## src/rtl/imm_decode_ctrl.sv

```systemverilog
// ============================================================================
// Module      : imm_decode_ctrl
// Description : LEGv8 immediate decoder feeding a 2-entry valid/ready buffer.
// Revision    : 1.0 - initial release
// ============================================================================
`default_nettype none

module imm_decode_ctrl (
  input  logic        clk,
  input  logic        reset_n,
  input  logic        in_valid,
  input  logic [31:0] in_instr,
  output logic        in_ready,
  input  logic        flush,
  output logic        out_valid,
  input  logic        out_ready,
  output logic [63:0] out_imm,
  output logic [2:0]  out_type,
  output logic [63:0] out_mask,
  output logic [31:0] imm_count
);

  localparam logic [2:0] TYPE_NONE  = 3'd0;
  localparam logic [2:0] TYPE_ALU12 = 3'd1;
  localparam logic [2:0] TYPE_MEM9  = 3'd2;
  localparam logic [2:0] TYPE_CBR19 = 3'd3;
  localparam logic [2:0] TYPE_BR26  = 3'd4;
  localparam logic [2:0] TYPE_MOVZ  = 3'd5;
  localparam logic [2:0] TYPE_MOVK  = 3'd6;

  logic [63:0] dec_imm;
  logic [2:0]  dec_type;
  logic [63:0] dec_mask;
  logic [5:0]  hw_shift;

  logic [63:0] imm_mem_q  [2];
  logic [63:0] imm_mem_d  [2];
  logic [2:0]  type_mem_q [2];
  logic [2:0]  type_mem_d [2];
  logic [63:0] mask_mem_q [2];
  logic [63:0] mask_mem_d [2];
  logic [1:0]  count_q, count_d;
  logic        rd_ptr_q, rd_ptr_d;
  logic        wr_ptr_q, wr_ptr_d;
  logic [31:0] imm_count_q, imm_count_d;
  logic        push;
  logic        pop;

  // First matching class wins; unmatched encodings fall through to NONE.
  always_comb begin
    dec_type = TYPE_NONE;
    dec_imm  = 64'd0;
    dec_mask = {64{1'b1}};
    hw_shift = {in_instr[22:21], 4'b0000};
    if (in_instr[31:26] == 6'b000101 || in_instr[31:26] == 6'b100101) begin
      dec_type = TYPE_BR26;
      dec_imm  = {{36{in_instr[25]}}, in_instr[25:0], 2'b00};
    end else if (in_instr[31:24] == 8'b10110100 || in_instr[31:24] == 8'b10110101 ||
                 in_instr[31:24] == 8'b01010100) begin
      dec_type = TYPE_CBR19;
      dec_imm  = {{43{in_instr[23]}}, in_instr[23:5], 2'b00};
    end else if (in_instr[31:21] == 11'b11111000010 || in_instr[31:21] == 11'b11111000000) begin
      dec_type = TYPE_MEM9;
      dec_imm  = {{55{in_instr[20]}}, in_instr[20:12]};
    end else if (in_instr[31:23] == 9'b110100101) begin
      dec_type = TYPE_MOVZ;
      dec_imm  = {48'd0, in_instr[20:5]} << hw_shift;
    end else if (in_instr[31:23] == 9'b111100101) begin
      dec_type = TYPE_MOVK;
      dec_imm  = {48'd0, in_instr[20:5]} << hw_shift;
      dec_mask = ~(64'h0000_0000_0000_FFFF << hw_shift);
    end else begin
      case (in_instr[31:22])
        10'b1001000100, 10'b1101000100, 10'b1011000100, 10'b1111000100,
        10'b1001001000, 10'b1011001000, 10'b1101001000: begin
          dec_type = TYPE_ALU12;
          dec_imm  = {52'd0, in_instr[21:10]};
        end
        default: ;
      endcase
    end
  end

  // Ready depends only on registered occupancy, never on out_ready.
  assign in_ready  = (count_q != 2'd2);
  assign out_valid = (count_q != 2'd0);
  assign out_imm   = imm_mem_q[rd_ptr_q];
  assign out_type  = type_mem_q[rd_ptr_q];
  assign out_mask  = mask_mem_q[rd_ptr_q];
  assign imm_count = imm_count_q;

  always_comb begin
    push        = in_valid & in_ready;
    pop         = out_valid & out_ready;
    count_d     = count_q;
    rd_ptr_d    = rd_ptr_q;
    wr_ptr_d    = wr_ptr_q;
    imm_mem_d   = imm_mem_q;
    type_mem_d  = type_mem_q;
    mask_mem_d  = mask_mem_q;
    imm_count_d = imm_count_q;

    // Counts accepted entries even when the same cycle is flushed.
    if (push && dec_type != TYPE_NONE) imm_count_d = imm_count_q + 32'd1;

    if (flush) begin
      count_d  = 2'd0;
      rd_ptr_d = 1'b0;
      wr_ptr_d = 1'b0;
    end else begin
      if (push) begin
        imm_mem_d[wr_ptr_q]  = dec_imm;
        type_mem_d[wr_ptr_q] = dec_type;
        mask_mem_d[wr_ptr_q] = dec_mask;
        wr_ptr_d             = ~wr_ptr_q;
      end
      if (pop) rd_ptr_d = ~rd_ptr_q;
      case ({push, pop})
        2'b10:   count_d = count_q + 2'd1;
        2'b01:   count_d = count_q - 2'd1;
        default: count_d = count_q;
      endcase
    end
  end

  always_ff @(posedge clk or negedge reset_n) begin
    if (!reset_n) begin
      count_q     <= 2'd0;
      rd_ptr_q    <= 1'b0;
      wr_ptr_q    <= 1'b0;
      imm_count_q <= 32'd0;
      for (int i = 0; i < 2; i++) begin
        imm_mem_q[i]  <= 64'd0;
        type_mem_q[i] <= TYPE_NONE;
        mask_mem_q[i] <= {64{1'b1}};
      end
    end else begin
      count_q     <= count_d;
      rd_ptr_q    <= rd_ptr_d;
      wr_ptr_q    <= wr_ptr_d;
      imm_count_q <= imm_count_d;
      imm_mem_q   <= imm_mem_d;
      type_mem_q  <= type_mem_d;
      mask_mem_q  <= mask_mem_d;
    end
  end

endmodule

`default_nettype wire

```

## config.mk

```make
export PLATFORM = asap7
export DESIGN_NAME = imm_decode_ctrl
export DESIGN_NICKNAME = d
export VERILOG_FILES = /design/src/rtl/imm_decode_ctrl.sv
export SDC_FILE = /design/constraint.sdc
export NUM_CORES = 1
export LEC_CHECK = 0
export BUFFER_PORTS_ARGS = -buffer_cell BUFx4_ASAP7_75t_R
export CAP_MARGIN = 20
export CORE_UTILIZATION = 28
export CORNER = TC
export DETAILED_ROUTE_END_ITERATION = 16
export PLACE_DENSITY = 0.46
export SLEW_MARGIN = 25
export SYNTH_ARGS = -nofsm -noshare
export SYNTH_HDL_FRONTEND = slang
export SYNTH_SLANG_ARGS = --single-unit
export TNS_END_PERCENT = 10
```

## constraint.sdc

```tcl
# times in ps, capacitances in fF
create_clock -name clk -period 340 [get_ports clk]
set_clock_uncertainty 10 [all_clocks]
set_input_delay 17 -clock clk [delete_from_list [all_inputs] [get_ports clk]]
set_output_delay 17 -clock clk [all_outputs]
set_load 2 [all_outputs]
```

* Yosys cells after proc, flatten, opt, wreduce, memory -nomap -nowiden
Cells that the tools add are included.
** Operators by class
- Add/subtract/negate cells :: 3
- $lt $le $gt $ge :: 3
- Equal/unequal tests :: 19
- Shift-type cells :: 2
- Mux-type cells :: 39
- Bitwise gates (word level) :: 8
- Reductions and logical operators :: 13
** Operators with widths (count)
- 64-bit two-way mux :: 17
- 128-bit bitwise mux :: 2
- 10-bit equality test, second input constant :: 7
- 64-bit demux with 1-bit select :: 1
- 64-bit NOT :: 1
- 16-bit by 6-bit << shifter with 64-bit output :: 1
- 16-bit by 6-bit << shifter with 64-bit output, first input constant :: 1
- 32-bit by 1-bit adder with 32-bit output, second input constant :: 1
- 3-bit two-way mux :: 9
- 11-bit equality test, second input constant :: 2
- 9-bit equality test, second input constant :: 2
- 8-bit equality test, second input constant :: 2
- 12-bit two-way mux :: 1
- 8-bit by 7-bit equality test with 1-bit output, second input constant :: 1
- 7-bit OR reduction :: 1
- 6-bit bitwise mux :: 1
- 6-bit by 3-bit equality test with 1-bit output, second input constant :: 1
- 6-bit equality test, second input constant :: 1
- 2-bit nonzero test :: 3
- 3-bit nonzero test :: 2
- 1-bit two-way mux :: 5
- 2-bit greater-or-equal comparator, second input constant :: 2
- 1-bit logical OR :: 4
- 1-bit NOT with 2-bit output :: 2
- other kinds (13) :: 17
** Storage, ports and cells
- Bits in registers :: 298
- Bits of input ports :: 37
- Output and inout bits :: 165
- Word-level logic and storage cells :: 97

* Longest topological paths before layout
Gate-level depths: netlist of run 1.
- Depth after elaboration :: 10
- Mapped depth :: 9
- Mapped depth without buffers :: 6

* Least setup slack after synthesis of run 1
No wires, ideal clock.
- Kind :: flip-flop to flip-flop
- Start :: register imm_count_q[1] (netlist: imm_count[1])
- End :: register imm_count_q[24] (netlist: imm_count[24])
- Library setup time :: 28.6 ps
- Data arrival time :: 286.5 ps
- Required time :: 301.4 ps
- Setup slack :: 14.9 ps
- Stages on the path, launching flop included :: 7
- Path buffers :: 0
- Period minus slack after synthesis :: 325.1 ps
- Path through :: DFFASRHQNx1 -> OR4x1 -> OR4x1 -> NOR2x1 -> AND5x1 -> OA211x2 -> XNOR2x1
** On the way
- Longest elaborated chain between the ends :: 1
** RTL lines
- from (decl) :: line 45 : logic [31:0] imm_count_q, imm_count_d;
- from (signal assigned) :: line 141 : imm_count_q <= imm_count_d;
- 32-bit by 1-bit adder with 32-bit output :: line 104 : if (push && dec_type != TYPE_NONE) imm_count_d = imm_count_q + 32'd1;
Every way passes these cells.
A chain may end at the register's enable or synchronous reset.

* Final worst setup path of run 1
- Start :: register rd_ptr_q
- End :: output port out_mask[23]
** On the way
- Longest elaborated chain between the ends :: 4
** RTL lines
- from (decl) :: line 43 : logic rd_ptr_q, rd_ptr_d;
- from (signal assigned) :: line 139 : rd_ptr_q <= rd_ptr_d;
- 1-bit NOT with 2-bit output (implied by the code) :: line 89 : assign out_mask = mask_mem_q[rd_ptr_q];
- 64-bit two-way mux (implied by the code) (3 in a row) :: line 89
- to (decl) :: line 19 : output logic [63:0] out_mask,
Every way passes these cells. The select of a mux whose other input is x is not followed.

==> results of run 1 <==
-- stage by stage --
step | setup TNS [ps] | setup WS, ps | util, % | power [uW]
detailed placement | 0 | 21.04 | 33.32 | 1630
global placement | 0 | 22.42 | 33.32 | 1628
finish | -3.532 | -0.5221 | 36.45 | 2337
global route | -699.8 | -14.13 | 36.45 | 2422
floorplan | 0 | 14.89 | - | 1370
CTS | -87.98 | -4.212 | 35.62 | 2330
-- layout by cell type (no fill, tap or decap), types with 2 or more instances in the layout --
cell,synthesis,layout
AND2x2,18,18
AND3x1,14,14
AND4x1,13,13
AND5x1,7,7
AO21x1,44,44
AO221x1,13,13
AO222x2,5,5
AO22x1,4,4
AO32x1,4,4
AOI21x1,50,50
AOI22x1,94,94
BUFx10,0,5
BUFx12f,0,4
BUFx16f,0,19
BUFx2,132,70
BUFx24,0,2
BUFx3,17,29
BUFx4,0,184
BUFx6f,3,33
BUFx8,0,2
DFFASRHQNx1,178,178
INVx1,124,124
INVx3,0,3
INVx6,0,4
NAND2x1,144,120
NAND2x2,0,24
NOR2x1,22,22
OA211x2,18,18
OA21x2,124,128
OA22x2,2,2
OAI21x1,5,5
OAI22x1,8,8
OR2x2,7,7
OR3x1,14,13
OR3x2,1,2
OR4x1,7,7
OR5x1,3,3
TIEHIx1,1,178
XNOR2x1,22,22
XNOR2x2,10,10
-- layout make-up --
class                      instances  area [um^2]  area share (%)
multi-input combinational        663        74.65           36.87
sequential                       178        67.48           33.32
timing repair buffer             328        34.77           17.17
tie                              178        7.786           3.845
clock buffer                      21        5.963           2.945
inverter                         124        5.424           2.679
tap                              174        5.074           2.506
clock inverter                    11        1.341          0.6624
-- critical path, cell delays in order, from the launching register on --
cell	delay [ps]
DFFASRHQNx1	77
BUFx3	35
BUFx16f	23
NAND2x2	16
OA21x2	44
BUFx6f	27
-- final timing paths --
check                                 endpoint  slack [ps]  cells after the start
worst max-delay path              out_mask[23]        -0.5                      5
worst min-delay path            imm_mem_q[125]           4                      5
worst max register to register    imm_mem_q[2]           9                      6
worst min register to register   imm_mem_q[41]          46                      1
max in group asynchronous       mask_mem_q[62]         202                      7
min in group clk                      rd_ptr_q           6                      5
-- registers in the layout, indices dropped and copies added (netlist names) --
signal	count
count_q	2
imm_count	32
imm_mem_q	128
mask_mem_q	8
rd_ptr_q	1
type_mem_q	6
wr_ptr_q	1
-- cell families (layout without fill, tap and decap cells) --
group,count (synthesis),after routing
other cells,1,178
compound gates,373,377
flops,178,178
buf+inv,277,484
simple gates,254,254
xor+xnor,32,32
-- where the power goes --
| part | total [uW] | switching, uW | internal [uW] |
|---|---|---|---|
| registers | 896 | 131 | 765 |
| clock network | 676 | 287 | 389 |
| logic | 765 | 352 | 413 |
-- per-layer routing --
metal	vias to the layer above	part of all wire [%]	GRT usage, %
M1	4281	-	-
M2	6937	40	18.91
M3	644	50	16.21
M4	155	7.2	2.774
M5	0	3.0	2.219
M6	0	0	0
M7	-	0	0
-- timing repair --
item                                    in CTS  in global routing
resized for setup                            3                 63
cloned                                       3                  5
hold buffers                                69                  0
endpoints found under the setup margin      64                107
pin swaps                                    0                  7
endpoints found under the hold margin      185                  0
setup buffers                                0                  6
==> impl_metrics.tcl, run 1 <==
set metrics [dict create \
    worst_pin_slew_ps 124.9 \
    synth_most_common_cell "DFFASRHQNx1" \
    critPathKind "reg2out" \
    dpl.hpwl_mm 2.929 \
    netlist_top_cells_area "DFFASRHQNx1 (43%), AOI22x1 (8.7%), OA21x2 (8.0%)" \
    synth_warnings 1 \
    post_drt_wl_per_cell_um 2.762 \
    drtIter0Drc 200 \
    start_kind "flop" \
    synth-seq-area-share_pct 42.86 \
    synth_comb_area_leader "compound AO/OA/AOI/OAI gates" \
    synth_top_cell_area_share_pct 42.86 \
    cp-startpoint "rd_ptr_q" \
    drt-pass1-iter-count 4 \
    power_density_mw_per_mm2 11540 \
    synth_common_cells "DFFASRHQNx1 (178), NAND2x1 (144), BUFx2 (132)" \
    post-route-period-util_pct 100.2 \
    cts.root.buffer_cell "BUFx8" \
    setup_viol 8 \
    antenna_left 0 \
    cts_tree "done" \
    ctsHtreeMaxLevel 4 \
    fin_ws_ps -0.5221 \
    synth.avg_cell_area_um2 0.1412 \
    placed_cell_area_um2 185.1 \
    synth_area_um2 157.4 \
    drc 0 \
    netlist_instances 1115 \
    ir_drop_mv 3.555 \
    initial_utilization_pct 28.34 \
    core_area_um2 555.6 \
    clk_latency_ps 83 \
    cts_buffers 17 \
    hold_viol_final 0 \
    critPathRequiredTime_ps 313 \
    dp.cells 1560 \
    dieArea_um2 661.1 \
    async_flop_share_pct 100.0 \
    synth.distinct_cells 38 \
    rsz0062_at_grt "true" \
    dr_wl_m4_um 334 \
    synth_adder_area_share_pct 0 \
    cts.sink_count 178 \
    die_h_um 25.71 \
    io-pin-count 202 \
    fin_cells 1677 \
    wirelength_m2_mm 1.855 \
    antennaDiodeCount 0 \
    area_delta_synth_final_pct 28.62 \
    maxSlewViolCount 0 \
    end_kind "primary output" \
    worst_setup_hold_path_clk_slew_ps 15 \
    cap_violations 0 \
    grt_use_total_pct 8.196 \
    m3_length_mm 2.300 \
    synth_compound_area_share_pct 28.11 \
    fin_hold_ws_ps 3.927 \
    clock.fmax_mhz 2937 \
    violations "setup timing" \
    yosys.area_share.simple_pct 14.69 \
    ys.flop_type "DFFASRHQNx1" \
    die_w_um 25.71 \
    gp_congestion 0.5581 \
    finalCriticalPeriod_ps 340.5 \
    dr_total_vias 12020 \
    final_cell_area_um2 202.5 \
    worstPathArrival_ps 314 \
    grt_pass1_wl_mm 6.608 \
    viasPerCell 7.166 \
    grt_pass1_vias 10560 \
    fp-row-count 87 \
    drt_wl_total_mm 4.632 \
    status "complete, but fails checks" \
    num-fill-cells 2720 \
    hp-class "in2async" \
    leakagePower_uw 0.1783 \
    grt_start_max_net_pins 109 \
    synthXorXnorAreaFrac_pct 3.464 \
    relSlewSlack_pct 60.97 \
    cts_buffer_depth 2 \
    r2r-start "count_q[1]" \
    io_buffers 201 \
    drive_gt1_share_pct 38.52 \
    ys_ff_latch 178 \
    path_max_fanout 8 \
    nets 1527 \
    netlist.top_cell.by_area "DFFASRHQNx1" \
    overflow 0 \
]
No activity file was read; power rests on OpenSTA's default activity.
==> run 2, diff against run 1 <==
--- a/config.mk
+++ b/config.mk
@@ -10,6 +10,7 @@
 export CORE_UTILIZATION = 28
 export CORNER = TC
 export DETAILED_ROUTE_END_ITERATION = 16
+export GPL_TIMING_DRIVEN = 0
 export PLACE_DENSITY = 0.46
 export SLEW_MARGIN = 25
 export SYNTH_ARGS = -nofsm -noshare
==> run 2 against run 1 <==
  * The run now ends clean
  * First-iteration DRC count increased by 23%
  * Cell area increased by 1.4%
  * Total power decreased by 2.0%
  * Final cell count increased by 5.7%
  * Register-to-register slack got worse by 8 ps
  * Highest routed layer unchanged
  * Combinational power decreased by 3.0%
==> impl_metrics.tcl, run 2 (same netlist as run 1, synthesis figures left out) <==
set metrics [dict create \
    status "completed" \
    cts_buffer_depth 2 \
    clock.fmax_mhz 2943 \
    critPathKind "reg2reg" \
    cts.sink_count 178 \
    power_density_mw_per_mm2 11160 \
    leakagePower_uw 0.1791 \
    post_drt_wl_per_cell_um 2.775 \
    dpl.hpwl_mm 3.483 \
    critPathRequiredTime_ps 390 \
    relSlewSlack_pct 49.19 \
    overflow 0 \
    die_w_um 25.71 \
    final_cell_mix "BUFx4 (186), BUFx2 (183), DFFASRHQNx1 (178), TIEHIx1 (178), NAND2x1 (140)" \
    min_path_cells 5 \
    initial_utilization_pct 28.34 \
    io-pin-count 202 \
    grt_use_total_pct 8.880 \
    path_max_fanout 5 \
    ctsHtreeMaxLevel 4 \
    viasPerCell 7.127 \
    cpPeakStageDelay_ps 74 \
    finalCriticalPeriod_ps 339.8 \
    maxSlewViolCount 0 \
    drtIter0Drc 245 \
    core_area_um2 555.6 \
    fin_hold_ws_ps 1.490 \
    io_buffers 187 \
    nets 1624 \
    m3_length_mm 2.514 \
    hp-class "in2reg" \
    worst_pin_slew_ps 162.6 \
    gp_congestion 0.5639 \
    grt_pass1_wl_mm 7.089 \
    drt-pass1-iter-count 4 \
    clk_latency_ps 84 \
    start_kind "flop" \
    top_register "imm_mem_q" \
    end_kind "flop" \
    drive_gt1_share_pct 41.03 \
    worst_setup_hold_path_clk_slew_ps 15 \
    largest_register_ffs 128 \
    cts_tree "done" \
    crit_slowest_cell "DFFASRHQNx1" \
    num-fill-cells 2807 \
    area_delta_synth_final_pct 30.44 \
    crit_top_cell "OR4x1" \
    ir_drop_mv 3.386 \
    r2r-start "imm_count[0]" \
    dieArea_um2 661.1 \
    cts.root.buffer_cell "BUFx8" \
    crit_path_cell_trace "OR4x1 > OR4x1 > NOR2x1 > AND5x1 > OA211x2 > XNOR2x1" \
    cap_violations 0 \
    mostFrequentLayoutCell "BUFx4" \
    grt_start_max_net_pins 76 \
    fp-row-count 87 \
    worstPathArrival_ps 390 \
    hp-start "in_instr[16]" \
    r2r_slack_ps 0.2 \
    post-route-period-util_pct 99.93 \
    setup-tns-final_ps 0 \
    r2r-end "imm_count[31]" \
    die_h_um 25.71 \
    setup_viol 0 \
    cts_buffers 17 \
    dr_total_vias 12640 \
    antenna_left 0 \
    grt_pass1_vias 11230 \
    dr_wl_m4_um 337 \
    hold_viol_final 0 \
    drt_wl_total_mm 4.920 \
    rsz0062_at_grt "true" \
    wirelength_m2_mm 1.914 \
    min_to "imm_mem_q[43]" \
    antennaDiodeCount 0 \
    drc 0 \
    rr_worst_depth 6 \
]
run 2: layout make-up:
cell class                 instances  area (um^2)  area share (%)
clock buffer                      19        5.453           2.655
tie                              178        7.786           3.791
clock inverter                    12        1.852          0.9017
multi-input combinational        663        73.48           35.78
buffer                           153        12.17           5.928
tap                              174        5.074           2.471
timing repair buffer             272        26.62           12.96
sequential                       178        67.48           32.86
inverter                         124        5.438           2.648
run 2: timing repair:
action                                  in CTS  in global routing
setup buffers                                2                  9
cloned                                       3                  1
hold endpoints to repair                   221                 39
pin swaps                                    5                  2
resized for setup                           21                 13
endpoints found under the setup margin     214                212
hold buffers                                60                 10
run 2: power breakdown:
group	switching, uW	total, uW	internal (uW)
registers	133	898	764
logic	342	742	400
clock network	291	651	361
total	766	2290	1520
run 2: routing by layer:
layer	track usage [%]	up-vias	share of wire, %
M7	0	-	0
M6	0	0	0
M5	2.387	0	3.1
M4	2.617	162	6.8
M3	18.35	686	51
M2	19.90	7323	39
M1	-	4466	-
run 2: worst max-delay path by stage:
| stage | from | endpoint | slack, ps |
|---|---|---|---|
| 4_1_cts | imm_count[1] | imm_count[31] | -5 |
| 3_3_place_gp | imm_count[1] | imm_count[31] | -9 |
| 2_1_floorplan | imm_count[1] | imm_count[24] | 15 |
| 5_1_grt | imm_count[0] | imm_count[31] | -7 |
| 3_5_place_dp | imm_count[1] | imm_count[31] | -10 |
| 6_report | imm_count[0] | imm_count[31] | 0.2 |
run 2: worst max-delay path: cells and delay by family (launching register included):
| family | cells | cell delay, ps |
|---|---|---|
| and+or+nand+nor | 4 | 174 |
| DFF | 1 | 74 |
| xor gates and xnor gates | 1 | 22 |
| AOI/OAI and AO/OA | 1 | 34 |
run 2: per-stage QoR:
stage                     utilization, %  setup WS (ps)  instance area [um^2]  std cells  power, uW
after detailed placement           34.25         -10.33                 190.3       1655       1617
after global placement             34.08         -9.297                 189.3       1653       1613
after global routing               36.96         -6.600                 205.4       1773       2371
final                              36.96         0.2232                 205.4       1773       2291
after CTS                          36.51         -5.219                 202.9       1751       2285
after floorplan                        -          14.89                 165.2       1292       1370
==> run 3, diff against run 2 <==
--- a/config.mk
+++ b/config.mk
@@ -5,13 +5,14 @@
 export SDC_FILE = /design/constraint.sdc
 export NUM_CORES = 1
 export LEC_CHECK = 0
-export BUFFER_PORTS_ARGS = -buffer_cell BUFx4_ASAP7_75t_R
 export CAP_MARGIN = 20
+export CORE_ASPECT_RATIO = 0.5
 export CORE_UTILIZATION = 28
 export CORNER = TC
 export DETAILED_ROUTE_END_ITERATION = 16
+export DONT_BUFFER_PORTS = 1
 export GPL_TIMING_DRIVEN = 0
-export PLACE_DENSITY = 0.46
+export PLACE_DENSITY = 0.43
 export SLEW_MARGIN = 25
 export SYNTH_ARGS = -nofsm -noshare
 export SYNTH_HDL_FRONTEND = slang
==> run 3 against run 2 <==
  * The run now ends with hold timing unresolved
  * Via count shrank 4.2%
  * Die area grew 0.87%
  * Total power shrank 5.3%
  * Setup slack gained 5.1 ps
  * Largest cell class unchanged
  * Sequential cell count is the same
  * Cell area shrank 8.9%
  * Non-clock buffer count shrank 164
  * Sequential share of layout area grew 3.2 points
  * Sequential power is essentially flat
  * Core utilization shrank 3.0 points
==> impl_metrics.tcl, run 3 (same netlist as run 1, synthesis figures left out) <==
set metrics [dict create \
    cts_buffer_depth 2 \
    hold_viol_final 4 \
    antenna_left 0 \
    end_kind "flop" \
    post_drt_wl_per_cell_um 3.082 \
    final_cell_mix "BUFx2 (217), DFFASRHQNx1 (178), TIEHIx1 (178)" \
    swShare_pct 34.24 \
    initial_utilization_pct 28.55 \
    setup-tns-final_ps 0 \
    largest_register_ffs 128 \
    mostFrequentLayoutCell "BUFx2" \
    drc 0 \
    cpPeakStageDelay_ps 77 \
    wirelength_m2_mm 1.841 \
    start_kind "flop" \
    m3_length_mm 2.536 \
    cts.sink_count 178 \
    grt_use_total_pct 8.732 \
    rr_worst_depth 6 \
    finalCriticalPeriod_ps 334.7 \
    clk_latency_ps 85 \
    grt_pass1_wl_mm 6.962 \
    r2r-end "imm_count[31]" \
    seqPwrFrac_pct 41.5 \
    dr_total_vias 12110 \
    r2r-start "imm_count[0]" \
    viasPerCell 7.614 \
    die_w_um 35.53 \
    drtIter0Drc 229 \
    crit_slowest_cell "DFFASRHQNx1" \
    power_frac_comb_pct 27.5 \
    overflow 0 \
    fin_hold_ws_ps -1.169 \
    status "complete, but fails checks" \
    critPathKind "reg2reg" \
    worstPathArrival_ps 385 \
    setup_viol 0 \
    drive_gt1_share_pct 34.17 \
    dpl.hpwl_mm 3.301 \
    fin_util_pct 33.93 \
    gp_congestion 0.5565 \
    r2r_slack_ps 5 \
    cap_violations 0 \
    post-route-period-util_pct 98.43 \
    crit_top_cell "OR4x1" \
    dr_wl_m4_um 302 \
    placed_cell_area_um2 170.1 \
    nets 1461 \
    power_density_mw_per_mm2 11590 \
    violations "hold timing" \
    crit_path_cell_trace "OR4x1 > OR4x1 > NOR2x1 > AND5x1 > OA211x2 > XNOR2x1" \
    grt_pass1_vias 11050 \
    leakagePower_uw 0.1477 \
    drt_wl_total_mm 4.901 \
    cts_buffers 17 \
    path_max_fanout 6 \
    critPathTopFamily "simple AND/OR/NAND/NOR gates" \
    p_sw_uw 742.8 \
    antennaDiodeCount 0 \
    io_buffers 0 \
    clock.fmax_mhz 2988 \
    highest_layer "M5" \
    hp-class "in2async" \
    worst_pin_slew_ps 177.9 \
    final_cell_area_um2 187.1 \
    cp-startpoint "imm_count[0]" \
    critPathRequiredTime_ps 390 \
    cts.root.buffer_cell "BUFx8" \
    top_register "imm_mem_q" \
    ir_drop_mv 4.298 \
    fp-row-count 61 \
    internal_power_uw 1426 \
    grt_start_max_net_pins 144 \
    fin_cells 1590 \
    ctsHtreeMaxLevel 4 \
    maxSlewViolCount 0 \
    relSlewSlack_pct 44.41 \
    cts_tree "done" \
    worst_setup_hold_path_clk_slew_ps 14 \
    dieArea_um2 666.9 \
    path_buf_inv 0 \
    die_h_um 18.77 \
    drt-pass1-iter-count 4 \
    core_area_um2 551.4 \
    rsz0062_at_grt "true" \
    clkPwrFrac_pct 31.0 \
    finalPower_uw 2169 \
    io-pin-count 202 \
    dp.cells 1446 \
    area_delta_synth_final_pct 18.85 \
]
## run 3: cell count changes in the layout (fill, tap and decap cells not counted), sizes merged
cell and change:
OA21 +1, BUF -162, CKINVDC -1
## run 3: stage by stage
| step | hold slack, ps | worst slack [ps] |
|---|---|---|
| after floorplan | -19.67 | 14.89 |
| after global placement | 1.244 | -16.57 |
| after detailed placement | -11.88 | -20.75 |
| after CTS | 2.069 | -2.784 |
| after global routing | 0.1250 | -6.143 |
| final | -1.169 | 5.342 |
## run 3: layer usage
layer / up-vias / GRT usage (%)
M7: - / 0
M3: 737 / 19.19
M6: 0 / 0
M4: 214 / 2.022
M1: 4149 / -
M2: 7006 / 18.57
M5: 0 / 2.623
## run 3: area by class of cell
cell class,instances,area (um^2)
fill,2702,364.3
multi-input combinational,664,73.41
sequential,178,67.48
buffer,153,12.38
timing repair buffer,108,8.719
tie,178,7.786
clock buffer,21,5.861
inverter,124,5.438
tap,153,4.461
clock inverter,11,1.575
## run 3: timing repair
| action | in CTS | in global routing |
|---|---|---|
| setup buffers | 0 | 8 |
| pin swaps | 7 | 0 |
| setup endpoints to repair | 226 | 150 |
| resized for setup | 19 | 16 |
| hold endpoints to repair | 306 | 0 |
| cloned | 5 | 0 |
| hold buffers | 98 | 0 |
## run 3: power groups by stage
stage          clock network [uW]  logic [uW]  registers, uW
2_1_floorplan                   0         474            896
3_3_place_gp                    0         538            912
3_5_place_dp                    0         553            915
4_1_cts                       683         584            902
5_1_grt                       701         632            909
6_report                      673         597            899
## run 3: worst max path at each step
stage                               end  cells past startpoint
after floorplan           imm_count[24]                      6
after global placement    imm_mem_q[59]                      7
after detailed placement  imm_mem_q[53]                      7
after CTS                 imm_count[31]                      6
after global routing      imm_mem_q[99]                      7
final                     imm_count[31]                      6
## run 3: worst register-to-register path, stage by stage, from the launching register on
cell	delay (ps)
DFFASRHQNx1	77
OR4x1	54
OR4x1	44
NOR2x1	23
AND5x1	49
OA211x2	33
XNOR2x1	23
